This design was run with a modified .lib file in place of the original IHP SG13G2 PDK's. Gate delays, capacitances and power were changed (see the excerpt below), so these are not the results of the original IHP SG13G2. The PDK's .lef, .gds and wire RC files are unchanged.

### src/rtl/multiword_add_seq.sv
// Multi-beat wide adder: one DATA_WIDTH slice per beat, carry held between beats.
// Results leave through a registered valid/ready stage with word index and final carry.
module multiword_add_seq #(
    parameter int DATA_WIDTH = 8,
    parameter int MAX_WORDS  = 4,
    localparam int IW = $clog2(MAX_WORDS)
) (
    input  logic                  clk,
    input  logic                  rst,
    input  logic                  in_valid,
    output logic                  in_ready,
    input  logic [DATA_WIDTH-1:0] in_a,
    input  logic [DATA_WIDTH-1:0] in_b,
    input  logic                  in_last,
    output logic                  out_valid,
    input  logic                  out_ready,
    output logic [DATA_WIDTH-1:0] out_sum,
    output logic                  out_last,
    output logic                  out_carry,
    output logic [IW-1:0]         out_idx,
    output logic                  busy,
    output logic                  len_err
);

    typedef enum logic {
        IDLE = 1'b0,
        RUN  = 1'b1
    } state_t;

    localparam logic [IW-1:0] LAST_IDX = IW'(MAX_WORDS - 1);

    state_t              state_q;
    state_t              state_d;
    logic                carry_q;
    logic                carry_d;
    logic [IW-1:0]       cnt_q;
    logic [IW-1:0]       cnt_d;

    logic                acc;
    logic                at_limit;
    logic                end_op;
    logic                overflow;
    logic [DATA_WIDTH:0] sum_w;

    // carry_q is zero whenever the FSM is IDLE, so no state gating is needed here
    assign sum_w = {1'b0, in_a} + {1'b0, in_b} + {{DATA_WIDTH{1'b0}}, carry_q};

    assign acc      = in_valid & in_ready;
    assign at_limit = (state_q == RUN) && (cnt_q == LAST_IDX);
    assign end_op   = in_last | at_limit;
    assign overflow = acc & at_limit & ~in_last;

    always_ff @(posedge clk) begin
        if (rst) begin
            state_q <= IDLE;
            carry_q <= 1'b0;
            cnt_q   <= '0;
        end else begin
            state_q <= state_d;
            carry_q <= carry_d;
            cnt_q   <= cnt_d;
        end
    end

    always_comb begin
        state_d = state_q;
        carry_d = carry_q;
        cnt_d   = cnt_q;
        if (acc) begin
            if (end_op) begin
                state_d = IDLE;
                carry_d = 1'b0;
                cnt_d   = '0;
            end else begin
                state_d = RUN;
                carry_d = sum_w[DATA_WIDTH];
                cnt_d   = cnt_q + IW'(1);
            end
        end
    end

    always_comb begin
        busy     = (state_q == RUN);
        in_ready = ~out_valid | out_ready;
    end

    always_ff @(posedge clk) begin
        if (rst) begin
            out_valid <= 1'b0;
            out_sum   <= '0;
            out_last  <= 1'b0;
            out_carry <= 1'b0;
            out_idx   <= '0;
        end else if (acc) begin
            out_valid <= 1'b1;
            out_sum   <= sum_w[DATA_WIDTH-1:0];
            out_carry <= sum_w[DATA_WIDTH];
            out_idx   <= cnt_q;
            out_last  <= end_op;
        end else if (out_ready) begin
            out_valid <= 1'b0;
        end
    end

    always_ff @(posedge clk) begin
        if (rst) begin
            len_err <= 1'b0;
        end else if (overflow) begin
            len_err <= 1'b1;
        end
    end

endmodule

### config.mk
export PLATFORM = ihp-sg13g2
export DESIGN_NAME = multiword_add_seq
export DESIGN_NICKNAME = d
export VERILOG_FILES = /design/src/rtl/multiword_add_seq.sv
export SDC_FILE = /design/constraint.sdc
export NUM_CORES = 1
export LEC_CHECK = 0
export BUFFER_PORTS_ARGS = -buffer_cell sg13g2_buf_2
export CAP_MARGIN = 20
export CORE_AREA = 20 20 88 91
export DETAILED_ROUTE_END_ITERATION = 8
export DIE_AREA = 0 0 108 111
export LIB_FILES = /design/modified/sg13g2_stdcell_typ_1p20V_25C.lib
export MAX_ROUTING_LAYER = Metal4
export PLACE_DENSITY = 0.84
export SLEW_MARGIN = 10
export SYNTH_ARGS = -nofsm -noshare
export SYNTH_HDL_FRONTEND = slang
export SYNTH_SLANG_ARGS = --single-unit
### constraint.sdc
create_clock -name clk -period 1.8 [get_ports clk]
set_input_delay 0.18 -clock clk [delete_from_list [all_inputs] [get_ports clk]]
set_output_delay 0.18 -clock clk [all_outputs]
set_load 0.05 [all_outputs]
### ihp-sg13g2_excerpts/config.mk
# Excerpt of ihp-sg13g2/config.mk
# A value set with ?= is a default, which the design's own settings replace.
export DONT_USE_CELLS += \
sg13g2_lgcp_1 \
sg13g2_sighold \
sg13g2_slgcp_1 \
sg13g2_dfrbp_2
export CORE_MARGIN ?= 17.5
export PLACE_DENSITY ?= 0.65
export MIN_ROUTING_LAYER    ?= Metal2
export MAX_ROUTING_LAYER    ?= Metal5
### ihp-sg13g2_excerpts/tech.lef
# Excerpt of ihp-sg13g2/lef/sg13g2_tech.lef
LAYER Metal2
  TYPE ROUTING ;
  DIRECTION VERTICAL ;
  PITCH 0.48 ;
  WIDTH 0.20 ;
END Metal2
LAYER Metal3
  TYPE ROUTING ;
  DIRECTION HORIZONTAL ;
  PITCH 0.42 ;
  WIDTH 0.20 ;
END Metal3
LAYER Metal4
  TYPE ROUTING ;
  DIRECTION VERTICAL ;
  PITCH 0.48 ;
  WIDTH 0.20 ;
END Metal4
LAYER Metal5
  TYPE ROUTING ;
  DIRECTION HORIZONTAL ;
  PITCH 0.42 ;
  WIDTH 0.20 ;
END Metal5
# Excerpt of ihp-sg13g2/lef/sg13g2_stdcell.lef
SITE CoreSite
  CLASS CORE ;
  SIZE 0.48 BY 3.78 ;
END CoreSite
### ihp-sg13g2_excerpts/setRC.tcl
# Excerpt of ihp-sg13g2/setRC.tcl
# Resistance in kohm and capacitance in pF, per um of wire. Final timing uses extracted values instead.
set_layer_rc -layer Metal2 -resistance 2.53519E-03 -capacitance 1.69121E-04
set_layer_rc -layer Metal3 -resistance 1.54329E-03 -capacitance 1.82832E-04
set_layer_rc -layer Metal4 -resistance 6.31424E-04 -capacitance 1.66454E-04
set_layer_rc -layer Metal5 -resistance 6.84051E-04 -capacitance 8.57431E-05
set_wire_rc -signal -resistance 2.07259E-03 -capacitance 1.73072E-04
set_wire_rc -clock -resistance 2.48603E-03 -capacitance 1.44812E-04
### ihp-sg13g2_excerpts/modified/cells.lib
/* modified .lib (not the original values) */
/* An excerpt, not the whole library; the values are the modified ones that the flow read. It holds,
   for a selection of cell families, the type with the most instances after synthesis of the first
   run. Some cells of the worst setup path after synthesis of the first run are included. Some of
   that path's arcs have their delay table, with only the index points near the path's slews and
   loads. Where several tables fit an arc's edges, the slowest sets its delay; tables that set no
   delay on this path are left out. The other tables are samples, cut to their first index points.
   Other cells, attributes and tables are omitted. */
/* /design/modified/sg13g2_stdcell_typ_1p20V_25C.lib (modified) */
library (sg13g2_stdcell_typ_1p20V_25C) {
  delay_model : table_lookup;
  capacitive_load_unit (1,pf);
  leakage_power_unit : "1pW";
  time_unit : "1ns";
  voltage_unit : "1V";
  nom_voltage : 1.2;
  power_lut_template (POWER_7x7ds1) {
    variable_1 : input_transition_time;
    variable_2 : total_output_net_capacitance;
  }
  lu_table_template (TIMING_DELAY_7x7ds1) {
    variable_1 : input_net_transition;
    variable_2 : total_output_net_capacitance;
  }
  power_lut_template (passive_POWER_7x1ds1) {
    variable_1 : input_transition_time;
  }
  cell (sg13g2_a21oi_1) {
    area : 9.072;
    cell_leakage_power : 214.072;
    pin (Y) {
      direction : "output";
      function : "!((A1*A2)+B1)";
      timing () {
        related_pin : "B1";
        timing_sense : negative_unate;
        timing_type : combinational;
        when : "(A1 * !A2)";
        cell_fall (TIMING_DELAY_7x7ds1) {
          index_1 ("0.0966, 0.174, 0.3294");
          index_2 ("0.001, 0.0234, 0.039");
          values ( \
            "0.0475724, 0.130165, 0.170945", \
            "0.0600938, 0.167421, 0.21523", \
            "0.0762087, 0.223296, 0.284532" \
          );
        }
      }
      internal_power () {
        related_pin : "B1";
        rise_power (POWER_7x7ds1) {
          index_1 ("0.0186, 0.0966, 0.174");
          index_2 ("0.001, 0.0234, 0.039");
          values ( \
            "0.00154335, 0.00185128, 0.00182287", \
            "0.00150244, 0.00168001, 0.00171306", \
            "0.00160842, 0.00162732, 0.00166827" \
          );
        }
      }
    }
    pin (A1) {
      direction : "input";
      capacitance : 0.00343587;
      rise_capacitance : 0.00340395;
      fall_capacitance : 0.00346779;
    }
    pin (A2) {
      direction : "input";
      capacitance : 0.00347642;
      rise_capacitance : 0.00352923;
      fall_capacitance : 0.0034236;
    }
    pin (B1) {
      direction : "input";
      capacitance : 0.00328125;
      rise_capacitance : 0.00336163;
      fall_capacitance : 0.00320088;
    }
  }
  cell (sg13g2_and2_1) {
    area : 9.072;
    cell_leakage_power : 333.016;
    pin (X) {
      direction : "output";
      function : "(A*B)";
      timing () {
        related_pin : "B";
        timing_sense : positive_unate;
        timing_type : combinational;
        cell_fall (TIMING_DELAY_7x7ds1) {
          index_1 ("0.3294, 0.6408");
          index_2 ("0.001, 0.0234, 0.039");
          values ( \
            "0.289919, 0.407375, 0.473764", \
            "0.375897, 0.505961, 0.572471" \
          );
        }
      }
    }
    pin (A) {
      direction : "input";
      capacitance : 0.00325448;
      rise_capacitance : 0.00325679;
      fall_capacitance : 0.00325215;
    }
    pin (B) {
      direction : "input";
      capacitance : 0.00324623;
      rise_capacitance : 0.00331456;
      fall_capacitance : 0.00317791;
    }
  }
  cell (sg13g2_buf_1) {
    area : 7.2576;
    cell_leakage_power : 172.095;
    pin (X) {
      direction : "output";
      function : "A";
    }
    pin (A) {
      direction : "input";
      capacitance : 0.00219549;
      rise_capacitance : 0.00222395;
      fall_capacitance : 0.00216703;
    }
  }
  cell (sg13g2_buf_2) {
    area : 9.072;
    pin (X) {
      direction : "output";
      function : "A";
      timing () {
        related_pin : "A";
        timing_sense : positive_unate;
        timing_type : combinational;
        cell_fall (TIMING_DELAY_7x7ds1) {
          index_1 ("0.0186, 0.0966");
          index_2 ("0.001, 0.0468, 0.078");
          values ( \
            "0.112938, 0.226751, 0.291756", \
            "0.180058, 0.296276, 0.361438" \
          );
        }
      }
    }
    pin (A) {
      direction : "input";
      capacitance : 0.00254068;
      rise_capacitance : 0.00258311;
      fall_capacitance : 0.00249825;
    }
  }
  cell (sg13g2_dfrbpq_1) {
    area : 48.9888;
    cell_leakage_power : 837.246;
    pin (Q) {
      direction : "output";
      function : "IQ";
      timing () {
        related_pin : "CLK";
        timing_sense : non_unate;
        timing_type : rising_edge;
        cell_rise (TIMING_DELAY_7x7ds1) {
          index_1 ("0.0186, 0.0966");
          index_2 ("0.039, 0.0648, 0.108");
          values ( \
            "0.482067, 0.61287, 0.830437", \
            "0.551704, 0.681856, 0.899566" \
          );
        }
      }
    }
    pin (CLK) {
      direction : "input";
      capacitance : 0.00365598;
      rise_capacitance : 0.00391954;
      fall_capacitance : 0.00334848;
      internal_power () {
        rise_power (passive_POWER_7x1ds1) {
          index_1 ("0.0186, 0.0966, 0.174");
          values ( \
            "0.0102735, 0.00991427, 0.00993882" \
          );
        }
      }
    }
    pin (D) {
      direction : "input";
      capacitance : 0.0018739;
      rise_capacitance : 0.00186058;
      fall_capacitance : 0.00188723;
    }
    pin (RESET_B) {
      direction : "input";
      capacitance : 0.00671439;
      rise_capacitance : 0.0067275;
      fall_capacitance : 0.00670346;
    }
    ff (IQ,IQN) {
      clear : "RESET_B'";
      clocked_on : "CLK";
      next_state : "D";
    }
  }
  cell (sg13g2_inv_1) {
    area : 5.4432;
    cell_leakage_power : 124.116;
    pin (Y) {
      direction : "output";
      function : "!(A)";
      timing () {
        related_pin : "A";
        timing_sense : negative_unate;
        timing_type : combinational;
        cell_rise (TIMING_DELAY_7x7ds1) {
          index_1 ("0.0186, 0.0966");
          index_2 ("0.001, 0.0234");
          values ( \
            "0.0403068, 0.166398", \
            "0.0780735, 0.249663" \
          );
        }
      }
    }
    pin (A) {
      direction : "input";
      capacitance : 0.00312552;
      rise_capacitance : 0.00318193;
      fall_capacitance : 0.00306912;
    }
  }
  cell (sg13g2_mux2_1) {
    area : 18.144;
    cell_leakage_power : 537.019;
    pin (X) {
      direction : "output";
      function : "(!S*A0)+(S*A1)";
      timing () {
        related_pin : "A0";
        timing_sense : positive_unate;
        timing_type : combinational;
        cell_rise (TIMING_DELAY_7x7ds1) {
          index_1 ("0.0186, 0.0966");
          index_2 ("0.001, 0.0234");
          values ( \
            "0.133751, 0.25331", \
            "0.193875, 0.313996" \
          );
        }
      }
    }
    pin (A0) {
      direction : "input";
      capacitance : 0.00261372;
      rise_capacitance : 0.00265363;
      fall_capacitance : 0.0025738;
    }
    pin (A1) {
      direction : "input";
      capacitance : 0.00271153;
      rise_capacitance : 0.00275129;
      fall_capacitance : 0.00267178;
    }
    pin (S) {
      direction : "input";
      capacitance : 0.00474729;
      rise_capacitance : 0.00479079;
      fall_capacitance : 0.00470379;
    }
  }
  cell (sg13g2_nand2_1) {
    area : 7.2576;
    cell_leakage_power : 108.869;
    pin (Y) {
      direction : "output";
      function : "!(A*B)";
    }
    pin (A) {
      direction : "input";
      capacitance : 0.00334768;
      rise_capacitance : 0.00339606;
      fall_capacitance : 0.0032993;
    }
    pin (B) {
      direction : "input";
      capacitance : 0.00345462;
      rise_capacitance : 0.00359139;
      fall_capacitance : 0.00331783;
    }
  }
  cell (sg13g2_nand2b_1) {
    area : 9.072;
    pin (Y) {
      direction : "output";
      function : "!(!A_N*B)";
      timing () {
        related_pin : "B";
        timing_sense : negative_unate;
        timing_type : combinational;
        cell_fall (TIMING_DELAY_7x7ds1) {
          index_1 ("0.3294, 0.6408");
          index_2 ("0.039, 0.0648");
          values ( \
            "0.384953, 0.520706", \
            "0.499591, 0.656118" \
          );
        }
      }
    }
    pin (A_N) {
      direction : "input";
      capacitance : 0.00260093;
      rise_capacitance : 0.00263564;
      fall_capacitance : 0.00256622;
    }
    pin (B) {
      direction : "input";
      capacitance : 0.00350943;
      rise_capacitance : 0.0036467;
      fall_capacitance : 0.00337217;
    }
  }
  cell (sg13g2_nor2_1) {
    area : 7.2576;
    cell_leakage_power : 131.848;
    pin (Y) {
      direction : "output";
      function : "!(A+B)";
      timing () {
        related_pin : "A";
        timing_sense : negative_unate;
        timing_type : combinational;
        cell_rise (TIMING_DELAY_7x7ds1) {
          index_1 ("0.0186, 0.0966, 0.174");
          index_2 ("0.001, 0.0234, 0.039");
          values ( \
            "0.0721504, 0.297417, 0.451837", \
            "0.11285, 0.350949, 0.505888", \
            "0.134965, 0.397657, 0.554573" \
          );
        }
      }
    }
    pin (A) {
      direction : "input";
      capacitance : 0.00407451;
      rise_capacitance : 0.00403632;
      fall_capacitance : 0.0041127;
    }
    pin (B) {
      direction : "input";
      capacitance : 0.00391154;
      rise_capacitance : 0.00401031;
      fall_capacitance : 0.00381276;
    }
  }
  cell (sg13g2_o21ai_1) {
    area : 9.072;
    cell_leakage_power : 210.222;
    pin (Y) {
      direction : "output";
      function : "!((A1+A2)*B1)";
      timing () {
        related_pin : "A2";
        timing_sense : negative_unate;
        timing_type : combinational;
        cell_rise (TIMING_DELAY_7x7ds1) {
          index_1 ("0.0966, 0.174, 0.3294");
          index_2 ("0.001, 0.0234");
          values ( \
            "0.146789, 0.420827", \
            "0.181265, 0.478948", \
            "0.231004, 0.586992" \
          );
        }
      }
      internal_power () {
        related_pin : "B1";
        rise_power (POWER_7x7ds1) {
          index_1 ("0.0186, 0.0966");
          index_2 ("0.001, 0.0234, 0.039");
          values ( \
            "0.000949377, 0.00123727, 0.001233", \
            "0.000863401, 0.00110496, 0.00112681" \
          );
        }
      }
    }
    pin (A1) {
      direction : "input";
      capacitance : 0.00411329;
      rise_capacitance : 0.0042263;
      fall_capacitance : 0.00400028;
    }
    pin (A2) {
      direction : "input";
      capacitance : 0.00407553;
      rise_capacitance : 0.0043036;
      fall_capacitance : 0.00384747;
    }
    pin (B1) {
      direction : "input";
      capacitance : 0.00391575;
      rise_capacitance : 0.00402554;
      fall_capacitance : 0.00380596;
    }
  }
  cell (sg13g2_or2_1) {
    area : 9.072;
    cell_leakage_power : 310.216;
    pin (X) {
      direction : "output";
      function : "(A+B)";
      timing () {
        related_pin : "A";
        timing_sense : positive_unate;
        timing_type : combinational;
        cell_rise (TIMING_DELAY_7x7ds1) {
          index_1 ("0.0186, 0.0966, 0.174");
          index_2 ("0.001, 0.0234");
          values ( \
            "0.0603124, 0.130905", \
            "0.100078, 0.17123", \
            "0.125722, 0.197804" \
          );
        }
      }
    }
    pin (A) {
      direction : "input";
      capacitance : 0.00311063;
      rise_capacitance : 0.00309872;
      fall_capacitance : 0.00312252;
    }
    pin (B) {
      direction : "input";
      capacitance : 0.00289437;
      rise_capacitance : 0.00295969;
      fall_capacitance : 0.00282904;
    }
  }
  cell (sg13g2_tiehi) {
    area : 7.2576;
    cell_leakage_power : 164.908;
    pin (L_HI) {
      direction : "output";
      function : "1";
    }
  }
  cell (sg13g2_xnor2_1) {
    area : 14.5152;
    cell_leakage_power : 432.383;
    pin (Y) {
      direction : "output";
      function : "!(A^B)";
      timing () {
        related_pin : "A";
        timing_sense : non_unate;
        timing_type : combinational;
        cell_rise (TIMING_DELAY_7x7ds1) {
          index_1 ("0.0186, 0.0966");
          index_2 ("0.001, 0.0234, 0.039");
          values ( \
            "0.0772425, 0.264709, 0.392413", \
            "0.116352, 0.310388, 0.438608" \
          );
        }
      }
    }
    pin (A) {
      direction : "input";
      capacitance : 0.00781429;
      rise_capacitance : 0.00786042;
      fall_capacitance : 0.00776815;
    }
    pin (B) {
      direction : "input";
      capacitance : 0.00707275;
      rise_capacitance : 0.00710236;
      fall_capacitance : 0.00704314;
    }
  }
}
(results with the modified .lib)
-- The excerpt's cells in the synthesized netlist of the first run
- cells by type (library cell ; number ; area of all instances (um2)):
    dfrbpq_1 ; 18 ; 881.8
    a21oi_1 ; 17 ; 154.2
    nand2_1 ; 14 ; 101.6
    o21ai_1 ; 13 ; 117.9
    nor2_1 ; 13 ; 94.3
    xnor2_1 ; 7 ; 101.6
    inv_1 ; 6 ; 32.7
    or2_1 ; 4 ; 36.3
    buf_1 ; 3 ; 21.8
    and2_1 ; 2 ; 18.1
    nand2b_1 ; 2 ; 18.1
    mux2_1 ; 1 ; 18.1
    buf_2 ; 1 ; 9.1
    tiehi ; 1 ; 7.3
    other types (15) ; 42 ; 480.6
    total ; 144 ; 2093.6

-- Cell delays on the worst setup path before layout of the first run
OpenSTA, ideal clock, no wires.
- kind: flip-flop to flip-flop
- launch clock arrival: 0.0000 ns
- arc by arc (library cell ; arc ; edge in and out ; slew at the input (ns) ; load capacitance (pF) ; arc delay (ns)):
    dfrbpq_1 ; CLK->Q ; rise->rise ; 0.0000 ; 0.0536 ; 0.5398
    nand2b_1 ; B->Y ; rise->fall ; 0.4082 ; 0.0599 ; 0.5283
    and2_1 ; B->X ; fall->fall ; 0.4480 ; 0.0025 ; 0.3308
    buf_2 ; A->X ; fall->fall ; 0.0625 ; 0.0348 ; 0.2357
    buf_1 ; A->X ; fall->fall ; 0.1208 ; 0.0353 ; 0.3245
    o21ai_1 ; A2->Y ; fall->rise ; 0.2144 ; 0.0034 ; 0.2272
    a21oi_1 ; B1->Y ; rise->fall ; 0.1707 ; 0.0019 ; 0.0638
- arrival time: 2.2501 ns
- required time: 1.5439 ns
- slack: -0.7062 ns

(results with the modified .lib)
==> results of run 1 <==
==> worst max-delay path: stages (launching register included) <==
cell             delay (ns)
sg13g2_dfrbpq_2        0.43
sg13g2_a21oi_2         0.05
sg13g2_o21ai_1         0.29
sg13g2_buf_2           0.31
sg13g2_nand3_1         0.12
sg13g2_a21oi_1         0.11
sg13g2_mux2_1          0.30
sg13g2_o21ai_1         0.08
==> through the flow <==
stage	hold WS (ns)	utilization, %	instance area, um2	total power [mW]
2_1_floorplan	0.2881	-	2252	0.6719
3_3_place_gp	0.4921	58.23	2682	0.7290
3_5_place_dp	0.4968	58.23	2682	0.7325
4_1_cts	0.08787	60.24	2774	0.8890
5_1_grt	0.08535	61.78	2845	0.9396
6_report	0.1218	61.78	2845	0.8928
==> layer usage <==
layer | up-vias | track usage, %
Metal1 | 665 | -
Metal2 | 504 | 14.02
Metal3 | 11 | 8.258
Metal4 | 0 | 0
Metal5 | - | -
==> cells in the mapped netlist (all sizes together) (5+ instances only) <==
| library cell | n |
|---|---|
| xnor2 | 7 |
| a22oi | 5 |
| xor2 | 5 |
| inv | 6 |
| nor2 | 14 |
| nand3 | 9 |
| buf | 6 |
| nor3 | 6 |
| dfrbpq | 18 |
| nand2 | 14 |
| o21ai | 13 |
| a21oi | 19 |
==> final cells by class <==
cell class                      instances  area, um2
Clock buffer                            7      74.39
Fill cell                             259       1760
Inverter                                6      32.66
Multi-Input combinational cell        113       1143
Sequential cell                        18      885.4
Tie cell                               18      130.6
Timing Repair Buffer                   67      578.8
==> worst paths after layout <==
check,start,end,slack [ns],cells after the start
setup / recovery,carry_q$_SDFFE_PP0P_,out_sum[3]$_SDFFE_PP0P_,-0.13,7
hold / removal,in_valid,out_valid$_SDFFE_PP0P_,0.12,3
setup reg to reg,carry_q$_SDFFE_PP0P_,out_sum[3]$_SDFFE_PP0P_,-0.13,7
hold reg to reg,out_idx[1]$_SDFFE_PP0P_,out_idx[1]$_SDFFE_PP0P_,0.54,2
==> registers in the layout, summed over array words and instances, names as in the netlist <==
signal and count:
out_idx 2, out_sum 8, cnt_q 2, carry_q 1
out_last 1, len_err 1, out_valid 1, busy 1
out_carry 1
==> kinds of logic after synthesis <==
family	count (synthesis)	synth area share (%)
muxes	1	0.8666
buffers and inverters	12	4.420
other	1	0.3467
and+or+nand+nor	58	23.83
AOI/OAI and AO/OA	42	20.10
DFF	18	42.12
xor gates and xnor gates	12	8.320
==> repair_timing <==
action / 4_1_cts / 5_1_grt
pin swaps: 5 / 5
cloned: 0 / 0
setup buffers: 2 / 3
gates resized for setup: 2 / 8
endpoints found under the setup margin: 6 / 11
==> where the power goes <==
group / switching, mW / internal (mW)
Combinational: 0.141 / 0.0532
Clock: 0.105 / 0.0593
Sequential: 0.0100 / 0.523
==> impl_summary.md, run 1 <==
Hold path
In this run the worst hold path is classified as input port to register.

Timing
The pin slew with the least headroom to its limit is 0.3585 ns. The headroom to the max-slew limit is 85.70%. The minimum clock period is 1.930 ns. The setup slack after layout is -0.1304 ns.

Based on the critical path, the design can be clocked at up to 0.5180 GHz. The number of max-fanout violations in the final report is 0. The number of max-slew violations in the final report was 0. The final hold violation count is 0. The setup skew after layout is 0.01178 ns.

Setup violations remaining at the end of the flow were counted as 5. Setup repair after global routing could not meet its margin everywhere. The ratio of final minimum period to clock period is 107.2%. The summed negative setup slack over all endpoints is -0.4574 ns.

Route
The number of search-and-repair iterations in the first detailed-routing pass is 4. The final layout contains routed wiring with a total length of 4375 um. The average detailed-routed wire length per instance is 19.10 um. After the first detailed-routing iteration, the DRC count stood at 58. The number of nets with antenna violations after detailed routing is 0. Across all layers, the routed design uses 1,180 vias.

In this run the top signal layer used is Metal4. The routed length on Metal3 is 1832 um. After detailed routing, the Metal4 layer carries 73 um of wire. After detailed routing, the wire length on Metal2 is 2469 um.

After detailed routing, the number of remaining DRC violations is 0. After detailed routing, the number of vias per cell comes to 5.153.

GRT
Across every metal layer, demand over resource in global routing totals 7.525%. The initial antenna violation count is 0. The number of global-route vias before repair is 1,244.

The largest net degree at the start of global routing is 9. The wire length of the first global-routing pass is 7221 um. The total grt overflow is 0.

Yosys
The netlist uses 29 different library cells. Of all cell types, the one taking the most synthesized area is sg13g2_dfrbpq_1. The area of the mapped netlist is 0.002094 mm2. The number of cells produced by synthesis is 144. After synthesis, the cell types taking the most area are sg13g2_dfrbpq_1 42%, sg13g2_a21oi_1 7.4%, sg13g2_o21ai_1 5.6%. Of the synthesized area, sequential elements account for 42.12%. The number of warnings printed during yosys synthesis is 1. In this run, synthesis produced a sequential element count of 18. After synthesis, the mean cell area works out to 14.54 um2. The top-area cell type share of the netlist area is 42.12%.

The primary flip-flop cell chosen by synthesis mapping is sg13g2_dfrbpq_1.

Worst setup path
The top fanout value on the critical path is 3. The arrival time of the worst setup path is 2.10 ns. The critical path capture point type is a register. At the worst endpoint, the required time is 1.97 ns. STA classifies the critical path startpoint as a register. The setup path with the least slack is of type register to register.

Clocking
The cell sitting at the root of the clock tree is a sg13g2_buf_2. The count of H-tree levels built during CTS is 2. TritonCTS created 5 clock buffers. TritonCTS built the clock tree. Clock tree synthesis found a total of 18 sinks.

After clock tree synthesis, the flow added hold-fix buffers numbering 0. The clock insertion delay at the later pin of the skew report is 0.41 ns. The clock-pin slew reported for the worst setup and hold paths after clock tree synthesis is 0.13 ns. In this run the deepest clock path goes through 2 buffers.

Layout
In the layout the commonest cells are 43 x sg13g2_buf_2, 27 x sg13g2_buf_1, 18 x sg13g2_tiehi. The number of inserted diodes is 0. The commonest non-fill, non-tap cell in the layout is sg13g2_buf_2. The filler-free cell count of the finished design is 229. In the final layout, the share of cells above drive strength 1 is 25.76%. The number of nets in the final layout is 250.

The area growth from synthesis to layout is 35.88%.

Placed design
The half-perimeter wire length after detailed placement is 3528 um. The placement-stage worst setup slack is -0.2019 ns. Buffers placed on the I/O ports in this run total 36. The congestion estimate from routability-driven global placement came to 0.6664. After detailed placement, the design holds a cell count of 217.

Floorplan
The overall die width is 108 um. The starting density of the core is 45.47%. 37 I/O pins were placed. For this floorplan the total number of well-tap instances is 0. The die covers 0.01199 mm2. The height of the chip is 111 um. The core region is 0.004605 mm2. The number of rows created at floorplan is 18.

Pwr
In this run the power density over the cells is 313.8 mW/mm2. The worst-case IR drop observed on VDD is 0.002314 V. The analysis attributes to cell leakage a power of 307.1 nW.

Run status
The final reports fail on negative setup slack. The flow ran to the end, but the final reports show violations.

Run
The number of maximum-capacitance constraint violations is 0.
No activity file was read; power rests on OpenSTA's default activity.
==> run 2, diff against run 1 <==
Settings changed: ABC_AREA from default to 1, CORE_AREA 20 20 88 91 to 20 20 85 88, DIE_AREA 0 0 108 111 to 0 0 105 108.
(results with the modified .lib)
==> impl_summary.md, run 2 <==
Timing
The number of max-slew violations in the final report is 0 (unchanged). The pin slew with the least headroom to its limit is 0.2876 ns (-0.07091 ns). The headroom to the max-slew limit is 88.53% (+2.8 points). The summed negative setup slack over all endpoints is 0 ns (+0.4574 ns). The setup skew after layout is 0.009026 ns (-0.002753 ns). The number of max-fanout violations in the final report is 0 (unchanged).

The total of endpoints with negative setup slack in the final report is 0 (-5). The final hold violation count is 0 (unchanged). The minimum clock period is 1.771 ns (-0.1597 ns). The achievable frequency is 0.5647 GHz (+9.0%).

Setup repair after global routing could not meet its margin everywhere. The ratio of final minimum period to clock period is 98.37% (-8.9 points).

Pwr
The post-route total power was 0.8666 mW (-2.9%). The power per cell area is 354.6 mW/mm2 (+13%). The net switching fraction of the power came to 27.55% (-1.2 points). The leakage dissipation is 303.0 nW (-1.4%). The highest ir drop seen on vdd came to 0.002169 V (-6.3%). The combinational fraction of design power came to 19.3% (-2.5 points).

The share of total power in the clock network is 18.6% (about the same). The sequential share of power is 62.0% (+2.2 points). The internal cell power came to 0.6276 mW (-1.3%). The total net switching power is 0.2387 mW (-7.0%).

Layout
The number of inserted diodes is 0 (unchanged). In the layout the commonest cells are 43 x sg13g2_buf_2, 18 x sg13g2_nand2_1, 18 x sg13g2_tiehi. The area overhead of the layout relative to synthesis is 30.52%.

The share of final-layout standard cells stronger than drive strength 1 is 35.64% (+9.9 points). The number of flip-flops in the largest register was 8 (unchanged). The commonest non-fill, non-tap cell in the layout is sg13g2_buf_2. Counting flops per register, the top entry is out_sum. The filler-free cell count of the finished design is 188 (-18%).

The number of nets in the final layout is 209 (-16%). The largest registers in the layout are out_sum: 8 flops, cnt_q: 2 flops, out_idx: 2 flops. The area of all placed cells without fillers is 0.002444 mm2 (-14%).

The filler cell count in the final layout was 239 (-7.7%).

Worst setup path
The critical path is of the register to register type. The top fanout value on the critical path is 2 (-1). The critical path goes through a21oi_2 > or2_1 > nand2_2 > nand2_2 > nand2_2 > nand2_2 > nand2_2 > nand2_2 > nand2_2 > nand2_2 > nand2_2 > nand2_2 > nand2_2 > xnor2_1 > a21oi_1. The worst reg2reg path depth is 15 (+8). The slowest library cell on the worst path is sg13g2_dfrbpq_2.

STA classifies the critical path startpoint as a register. The peak per-stage delay on the critical path is 0.41 ns (-0.02 ns). The cell family contributing the most delay on the critical path is simple AND/OR/NAND/NOR gates. Counting stages on the worst path, the most repeated cell is sg13g2_nand2_2. The critical path capture point type is a register. The arrival time of the worst setup path is 1.95 ns (-0.15 ns).

The required time of the worst setup path is 1.98 ns (about the same). The slack of the worst reg-to-reg path is 0.03 ns (+0.16 ns). The startpoint of the lowest-slack register-to-register path is carry_q$_SDFFE_PP0P_. The buffers plus inverters on the worst setup path is 0 (-1).

The worst register-to-register path ends at out_sum[7]$_SDFFE_PP0P_.

Yosys
The multiplexer share of the synthesized area is 0% (-0.87 points). The area of the mapped netlist is 0.001872 mm2 (-11%). Counting instances in the post-synthesis netlist gives the leading cell types as 20 x sg13g2_nand2_1, 18 x sg13g2_dfrbpq_1, 17 x sg13g2_a21oi_1. The register bit total from synthesis was 18 (unchanged). The compound-gate portion of the synthesized area was 14.83% (-5.3 points). The unique cell type count in the Yosys netlist is 19 (-34%). The synthesized design spends more area on one cell type than any other, namely sg13g2_dfrbpq_1. The post-synthesis xor/xnor area fraction was 10.85% (+2.5 points). The most frequent cell after synthesis is sg13g2_nand2_1. The number of warnings printed during yosys synthesis is 1 (unchanged). The post-synthesis sequential area ratio came to 47.09% (+5.0 points). In the post-synthesis netlist, the biggest area contributors are sg13g2_dfrbpq_1 47%, sg13g2_a21oi_1 8.2%, sg13g2_nand2_2 8.1%. By area, the combinational part of the netlist is dominated by simple AND/OR/NAND/NOR gates.

The number of cells produced by synthesis was 117 (-19%). For this run, the leading register cell type out of synthesis is sg13g2_dfrbpq_1. The post-synthesis simple-gate area fraction was 19.48% (-4.4 points). The average cell area after synthesis is 16.00 um2 (+10%). The top-area cell type share of the netlist area is 47.09% (+5.0 points).

Placed design
The number of port buffers is 36 (unchanged). The total placed instance area was 0.002344 mm2 (-13%). The global placement routability congestion is 0.6303 (-5.4%).

The total placed cells including tap cells is 179 (-18%). The half-perimeter wire length after detailed placement is 3011 um (-15%).

Route
The average detailed-routed wire length per instance came to 19.16 um (+0.31%). The post-detailed-routing wire length is 3603 um (-18%). The number of vias per cell after detailed routing is 4.824 (-6.4%). The routed via count came to 907 (-23%). The detailed-route DRC error count was 0 (unchanged). The number of nets with antenna violations after detailed routing is 0 (unchanged). The number of search-and-repair iterations in the first detailed-routing pass is 4 (unchanged). The wire length on Metal2 is 2000 um (-19%). The routed length on Metal3 is 1544 um (-16%). The number of violations reported at the end of detailed-routing iteration 0 was 62 (+6.9%). The length of routed Metal4 wiring is 58 um (-21%).

Floorplan
The height of the chip is 108 um (-2.7%). The total die area was 0.01134 mm2 (-5.4%). The number of top-level pins is 37 (unchanged). The number of tap instances is 0 (unchanged). The overall die width is 105 um (-2.8%). The area of the core region came to 0.004164 mm2 (-9.6%).

The number of rows created at floorplan was 17 (-1). The starting density of the core was 44.97% (-0.50 points).

GRT
The largest net degree at the start of global routing is 9 (unchanged). The aggregate global-route resource usage came to 6.299% (-1.2 points). The global-route track usage on Metal2 is 11.95% (-2.1 points). The wire length of the first global-routing pass is 5616 um (-22%). The initial antenna violation count is 0 (unchanged). The number of global-route vias before repair came to 929 (-25%). The Metal4 capacity usage during global routing is 0% (unchanged). The total grt overflow came to 0 (unchanged).

The most crowded layer after global routing is Metal2. The Metal3 layer usage reported by global route is 6.801% (-1.5 points).

Clocking
The clock insertion delay at the later pin of the skew report is 0.40 ns (about the same). The clock-pin slew reported for the worst setup and hold paths after clock tree synthesis was 0.13 ns (about the same). TritonCTS built the clock tree. The maximum clock insertion buffer count is 2 (unchanged). The hold buffer count at cts came to 0 (unchanged). The count of clock tree sinks is 18 (unchanged).

The count of H-tree levels built during CTS is 2 (unchanged). Clock tree synthesis selected as its root buffer the cell sg13g2_buf_2. The number of clock buffers inserted by TritonCTS is 5 (unchanged).

Hold path
The instance count along the most critical hold path came to 2 (-1). The worst hold path terminates at out_carry$_SDFFE_PP0P_. The hold path startpoint is rst. The path class of the lowest-slack min-delay path is input port to register.

Run
The number of maximum-capacitance constraint violations is 0 (unchanged).

Run status
The flow ran to the end, and the final reports show no timing, DRC or antenna violations.
## run 2: what timing repair did
| action | in CTS | in global routing |
|---|---|---|
| cloned | 0 | 0 |
| setup buffers | 0 | 2 |
| resized for setup | 2 | 1 |
| pin swaps | 0 | 2 |
| setup endpoints to repair | 1 | 3 |
## run 2: kinds of logic after synthesis
logic type,after synthesis
DFF,18
and+or+nand+nor,41
buffers and inverters,13
other,1
AOI/OAI and AO/OA,30
xor gates and xnor gates,14
## run 2: metal layers
layer	part of all wire, %	vias to the layer above
Metal1	-	514
Metal2	56	380
Metal3	43	13
Metal4	1.6	0
Metal5	0	-
## run 2: worst register-to-register path, delay by kind of cell (launching register included)
family | cells | stage delay (ns)
AOI/OAI and AO/OA | 2 | 0.19
DFF | 1 | 0.41
xor gates and xnor gates | 1 | 0.16
and+or+nand+nor | 12 | 0.81
## run 2: worst max-delay path by stage
| stage | startpoint | to | depth (start not counted) |
|---|---|---|---|
| floorplan | out_valid$_SDFFE_PP0P_ | busy$_SDFFE_PP0P_ | 7 |
| global placement | in_a[0] | carry_q$_SDFFE_PP0P_ | 19 |
| detailed placement | in_a[0] | out_sum[7]$_SDFFE_PP0P_ | 17 |
| CTS | carry_q$_SDFFE_PP0P_ | out_sum[7]$_SDFFE_PP0P_ | 15 |
| global route | carry_q$_SDFFE_PP0P_ | out_sum[7]$_SDFFE_PP0P_ | 15 |
| finish | carry_q$_SDFFE_PP0P_ | out_sum[7]$_SDFFE_PP0P_ | 15 |
## run 2: layout make-up
cell class / instances / area, um2 / share of cell area (%)
clock buffers: 7 / 74.39 / 3.044
inverters: 9 / 56.25 / 2.301
multi-input cells: 85 / 858.2 / 35.12
tie cells: 18 / 130.6 / 5.345
flip-flops and latches: 18 / 885.4 / 36.23
repair buffers: 51 / 439.1 / 17.97
## run 2: through the flow
step,setup slack (ns),util [%],hold WS (ns)
6_report,0.02926,58.69,0.03952
5_1_grt,-0.09753,58.69,0.01713
4_1_cts,0.006910,58.21,0.02347
3_5_place_dp,-0.05075,56.30,0.4916
3_3_place_gp,-0.009018,56.30,0.4806
2_1_floorplan,-0.03664,-,0.2652
## run 2: power groups by stage
stage / sequential, mW / clock, mW / combinational, mW
after global placement: 0.551 / 0 / 0.161
after CTS: 0.538 / 0.168 / 0.166
after floorplan: 0.591 / 0 / 0.0779
after global routing: 0.540 / 0.180 / 0.186
after detailed placement: 0.552 / 0 / 0.165
final: 0.537 / 0.162 / 0.168
==> run 3, diff against run 2 <==
Settings changed: CORE_AREA 20 20 85 88 to 20 20 83 86, CTS_CLUSTER_SIZE from default to 7, DIE_AREA 0 0 105 108 to 0 0 103 106, PLACE_DENSITY 0.84 to 0.85.
Clock period 1.8 ns to 2.09 ns, I/O delays scaled along.
(results with the modified .lib)
==> impl_summary.md, run 3 (same netlist as run 2, synthesis figures left out) <==
Run status
The run finished with clean final reports.

Clocking
The count of clock tree sinks was 18 (unchanged). The clock tree from TritonCTS is done. The number of clock buffers inserted by TritonCTS is 5 (unchanged). The maximum clock insertion buffer count is 2 (unchanged). The clock-pin slew reported for the worst setup and hold paths after clock tree synthesis is 0.13 ns (about the same). The clock insertion delay at the later pin of the skew report was 0.39 ns (about the same). The clock root buffer master is sg13g2_buf_2. The setup fix buffers added after clock tree synthesis is 0 (unchanged). The count of H-tree levels built during CTS is 2 (unchanged).

Floorplan
The height of the chip came to 106 um (-1.9%). The number of top-level pins is 37 (unchanged). The number of tap instances is 0 (unchanged). The total die area is 0.01092 mm2 (-3.7%).

The overall die width is 103 um (-1.9%). The starting density of the core is 49.62% (+4.6 points). The area of the core region is 0.003774 mm2 (-9.4%). The number of rows created at floorplan is 16 (-1).

Route
The number of vias per cell after detailed routing came to 4.837 (+0.26%). The number of violations reported at the end of detailed-routing iteration 0 came to 59 (-4.8%). The number of search-and-repair iterations in the first detailed-routing pass is 4 (unchanged).

The post-detailed-routing wire length is 3526 um (-2.1%). The detailed-route DRC error count is 0 (unchanged). The number of nets with antenna violations after detailed routing is 0 (unchanged). The average detailed-routed wire length per instance is 19.81 um (+3.4%). The routed via count is 861 (-5.1%).

Pwr
The power per cell area was 313.6 mW/mm2 (-12%). The leakage dissipation is 242.1 nW (-20%). The post-route total power is 0.7386 mW (-15%).

The highest ir drop seen on vdd is 0.004261 V (+96%).

Timing
The worst hold margin was 0.07229 ns (+0.03277 ns). The final hold violation count came to 0 (unchanged). The number of max-fanout violations in the final report is 0 (unchanged). The ratio of final minimum period to clock period is 90.02% (-8.4 points).

The headroom to the max-slew limit is 87.06% (-1.5 points). The number of max-slew violations in the final report is 0 (unchanged). The setup slack after layout is 0.2085 ns (+0.1793 ns). The achievable frequency is 0.5315 GHz (-5.9%). The summed negative setup slack over all endpoints is 0 ns (unchanged). The minimum clock period is 1.881 ns (+0.1107 ns). The total of endpoints with negative setup slack in the final report is 0 (unchanged). The pin slew with the least headroom to its limit is 0.3244 ns (+0.03687 ns). Setup repair after global routing left no endpoint under its margin.

The setup skew after layout is 0.01294 ns (+0.003913 ns).

Worst setup path
The slack of the worst reg-to-reg path came to 0.21 ns (+0.18 ns). The arrival time of the worst setup path came to 2.07 ns (+0.12 ns). The critical path capture point type is a register. The critical path launch point type is a register. The required time of the worst setup path is 2.27 ns (+0.29 ns). The top fanout value on the critical path came to 2 (unchanged). The worst setup path is of the register to register kind.

Layout
The area of all placed cells without fillers is 0.002355 mm2 (-3.6%). The top cell types in the final layout, fill and taps aside, are 41 x sg13g2_buf_2, 20 x sg13g2_nand2_1, 18 x sg13g2_tiehi. The commonest non-fill, non-tap cell in the layout is sg13g2_buf_2. The number of inserted diodes is 0 (unchanged).

The area of all sequential standard cells is 885.4 um2 (unchanged). More flip-flops sit in one register than any other, and that register is out_sum. The combined area of the multi-input logic cells came to 845.5 um2 (-1.5%). The number of nets in the final layout came to 199 (-4.8%).

The fraction of the core area covered by cells at the end of the flow is 62.40% (+3.7 points). The area overhead of the layout relative to synthesis is 25.78%. The filler-free cell count of the finished design was 178 (-5.3%). The share of final-layout standard cells stronger than drive strength 1 came to 34.83% (-0.81 points). The largest registers in the layout are out_sum: 8 flops, cnt_q: 2 flops, out_idx: 2 flops. The number of flip-flops in the largest register is 8 (unchanged). The filler cell count in the final layout came to 219 (-8.4%).

GRT
The initial antenna violation count is 0 (unchanged). The total grt overflow was 0 (unchanged). The number of global-route vias before repair is 909 (-2.2%). The wire length of the first global-routing pass came to 5508 um (-1.9%). The aggregate global-route resource usage is 6.632% (+0.33 points).

The largest net degree at the start of global routing came to 9 (unchanged).

Placed design
The number of port buffers is 36 (unchanged). The total placed instance area is 0.002279 mm2 (-2.8%). The global placement routability congestion is 0.6343 (+0.63%). The placement-stage worst setup slack is 0.1127 ns (+0.1634 ns).

The total placed cells including tap cells was 171 (-4.5%). The half-perimeter wire length after detailed placement is 2942 um (-2.3%).

Run
The number of maximum-capacitance constraint violations came to 0 (unchanged).

Hold path
In this run the worst hold path is classified as input port to register.
run 3: cell types whose count changed in the layout (fill, tap and decap cells not counted):
cell | before | now
sg13g2_nand2_1 | 18 | 20
sg13g2_buf_1 | 13 | 5
sg13g2_buf_2 | 43 | 41
sg13g2_a21oi_1 | 16 | 17
sg13g2_nand2_2 | 16 | 14
sg13g2_a21oi_2 | 2 | 1
run 3: what timing repair did:
item / in CTS / in global routing
hold buffers: 0 / 0
resized for setup: 0 / 1
endpoints found under the setup margin: 0 / 2
run 3: layout make-up:
| type | instances | share of cell area [%] |
|---|---|---|
| clock buffers | 7 | 3.159 |
| inverters | 9 | 2.388 |
| multi-input cells | 85 | 35.90 |
| flip-flops and latches | 18 | 37.60 |
| tie cells | 18 | 5.547 |
| repair buffers | 41 | 15.41 |
run 3: where the power goes:
part / switching [mW] / internal [mW] / total (mW)
clock: 0.0872 / 0.0511 / 0.138
combinational: 0.105 / 0.0329 / 0.138
sequential: 0.00959 / 0.453 / 0.462
run 3: critical path, cell delays in order (launching register included):
cell and delay [ns]:
sg13g2_dfrbpq_2 0.43, sg13g2_a21oi_2 0.08, sg13g2_or2_1 0.14, sg13g2_nand2_2 0.06
sg13g2_nand2_2 0.06, sg13g2_nand2_2 0.07, sg13g2_nand2_2 0.06, sg13g2_nand2_2 0.07
sg13g2_nand2_2 0.06, sg13g2_nand2_2 0.07, sg13g2_nand2_2 0.06, sg13g2_nand2_2 0.07
sg13g2_nand2_2 0.06, sg13g2_nand2_2 0.06, sg13g2_nand2_1 0.08, sg13g2_nand2_2 0.06
sg13g2_nand2_2 0.07, sg13g2_a21oi_1 0.09
run 3: per-layer routing:
layer / GRT usage [%] / wire length [um]
Metal3: 7.044 / 1450
Metal4: 0 / 73
Metal5: - / 0
Metal2: 12.69 / 2002
run 3: path summary, 6_finish.rpt:
path	startpoint	endpoint	cells past startpoint
worst min-delay path	rst	out_idx[0]$_SDFFE_PP0P_	2
worst max register to register	carry_q$_SDFFE_PP0P_	carry_q$_SDFFE_PP0P_	17
worst max-delay path	carry_q$_SDFFE_PP0P_	carry_q$_SDFFE_PP0P_	17
worst min register to register	out_idx[0]$_SDFFE_PP0P_	out_idx[0]$_SDFFE_PP0P_	2
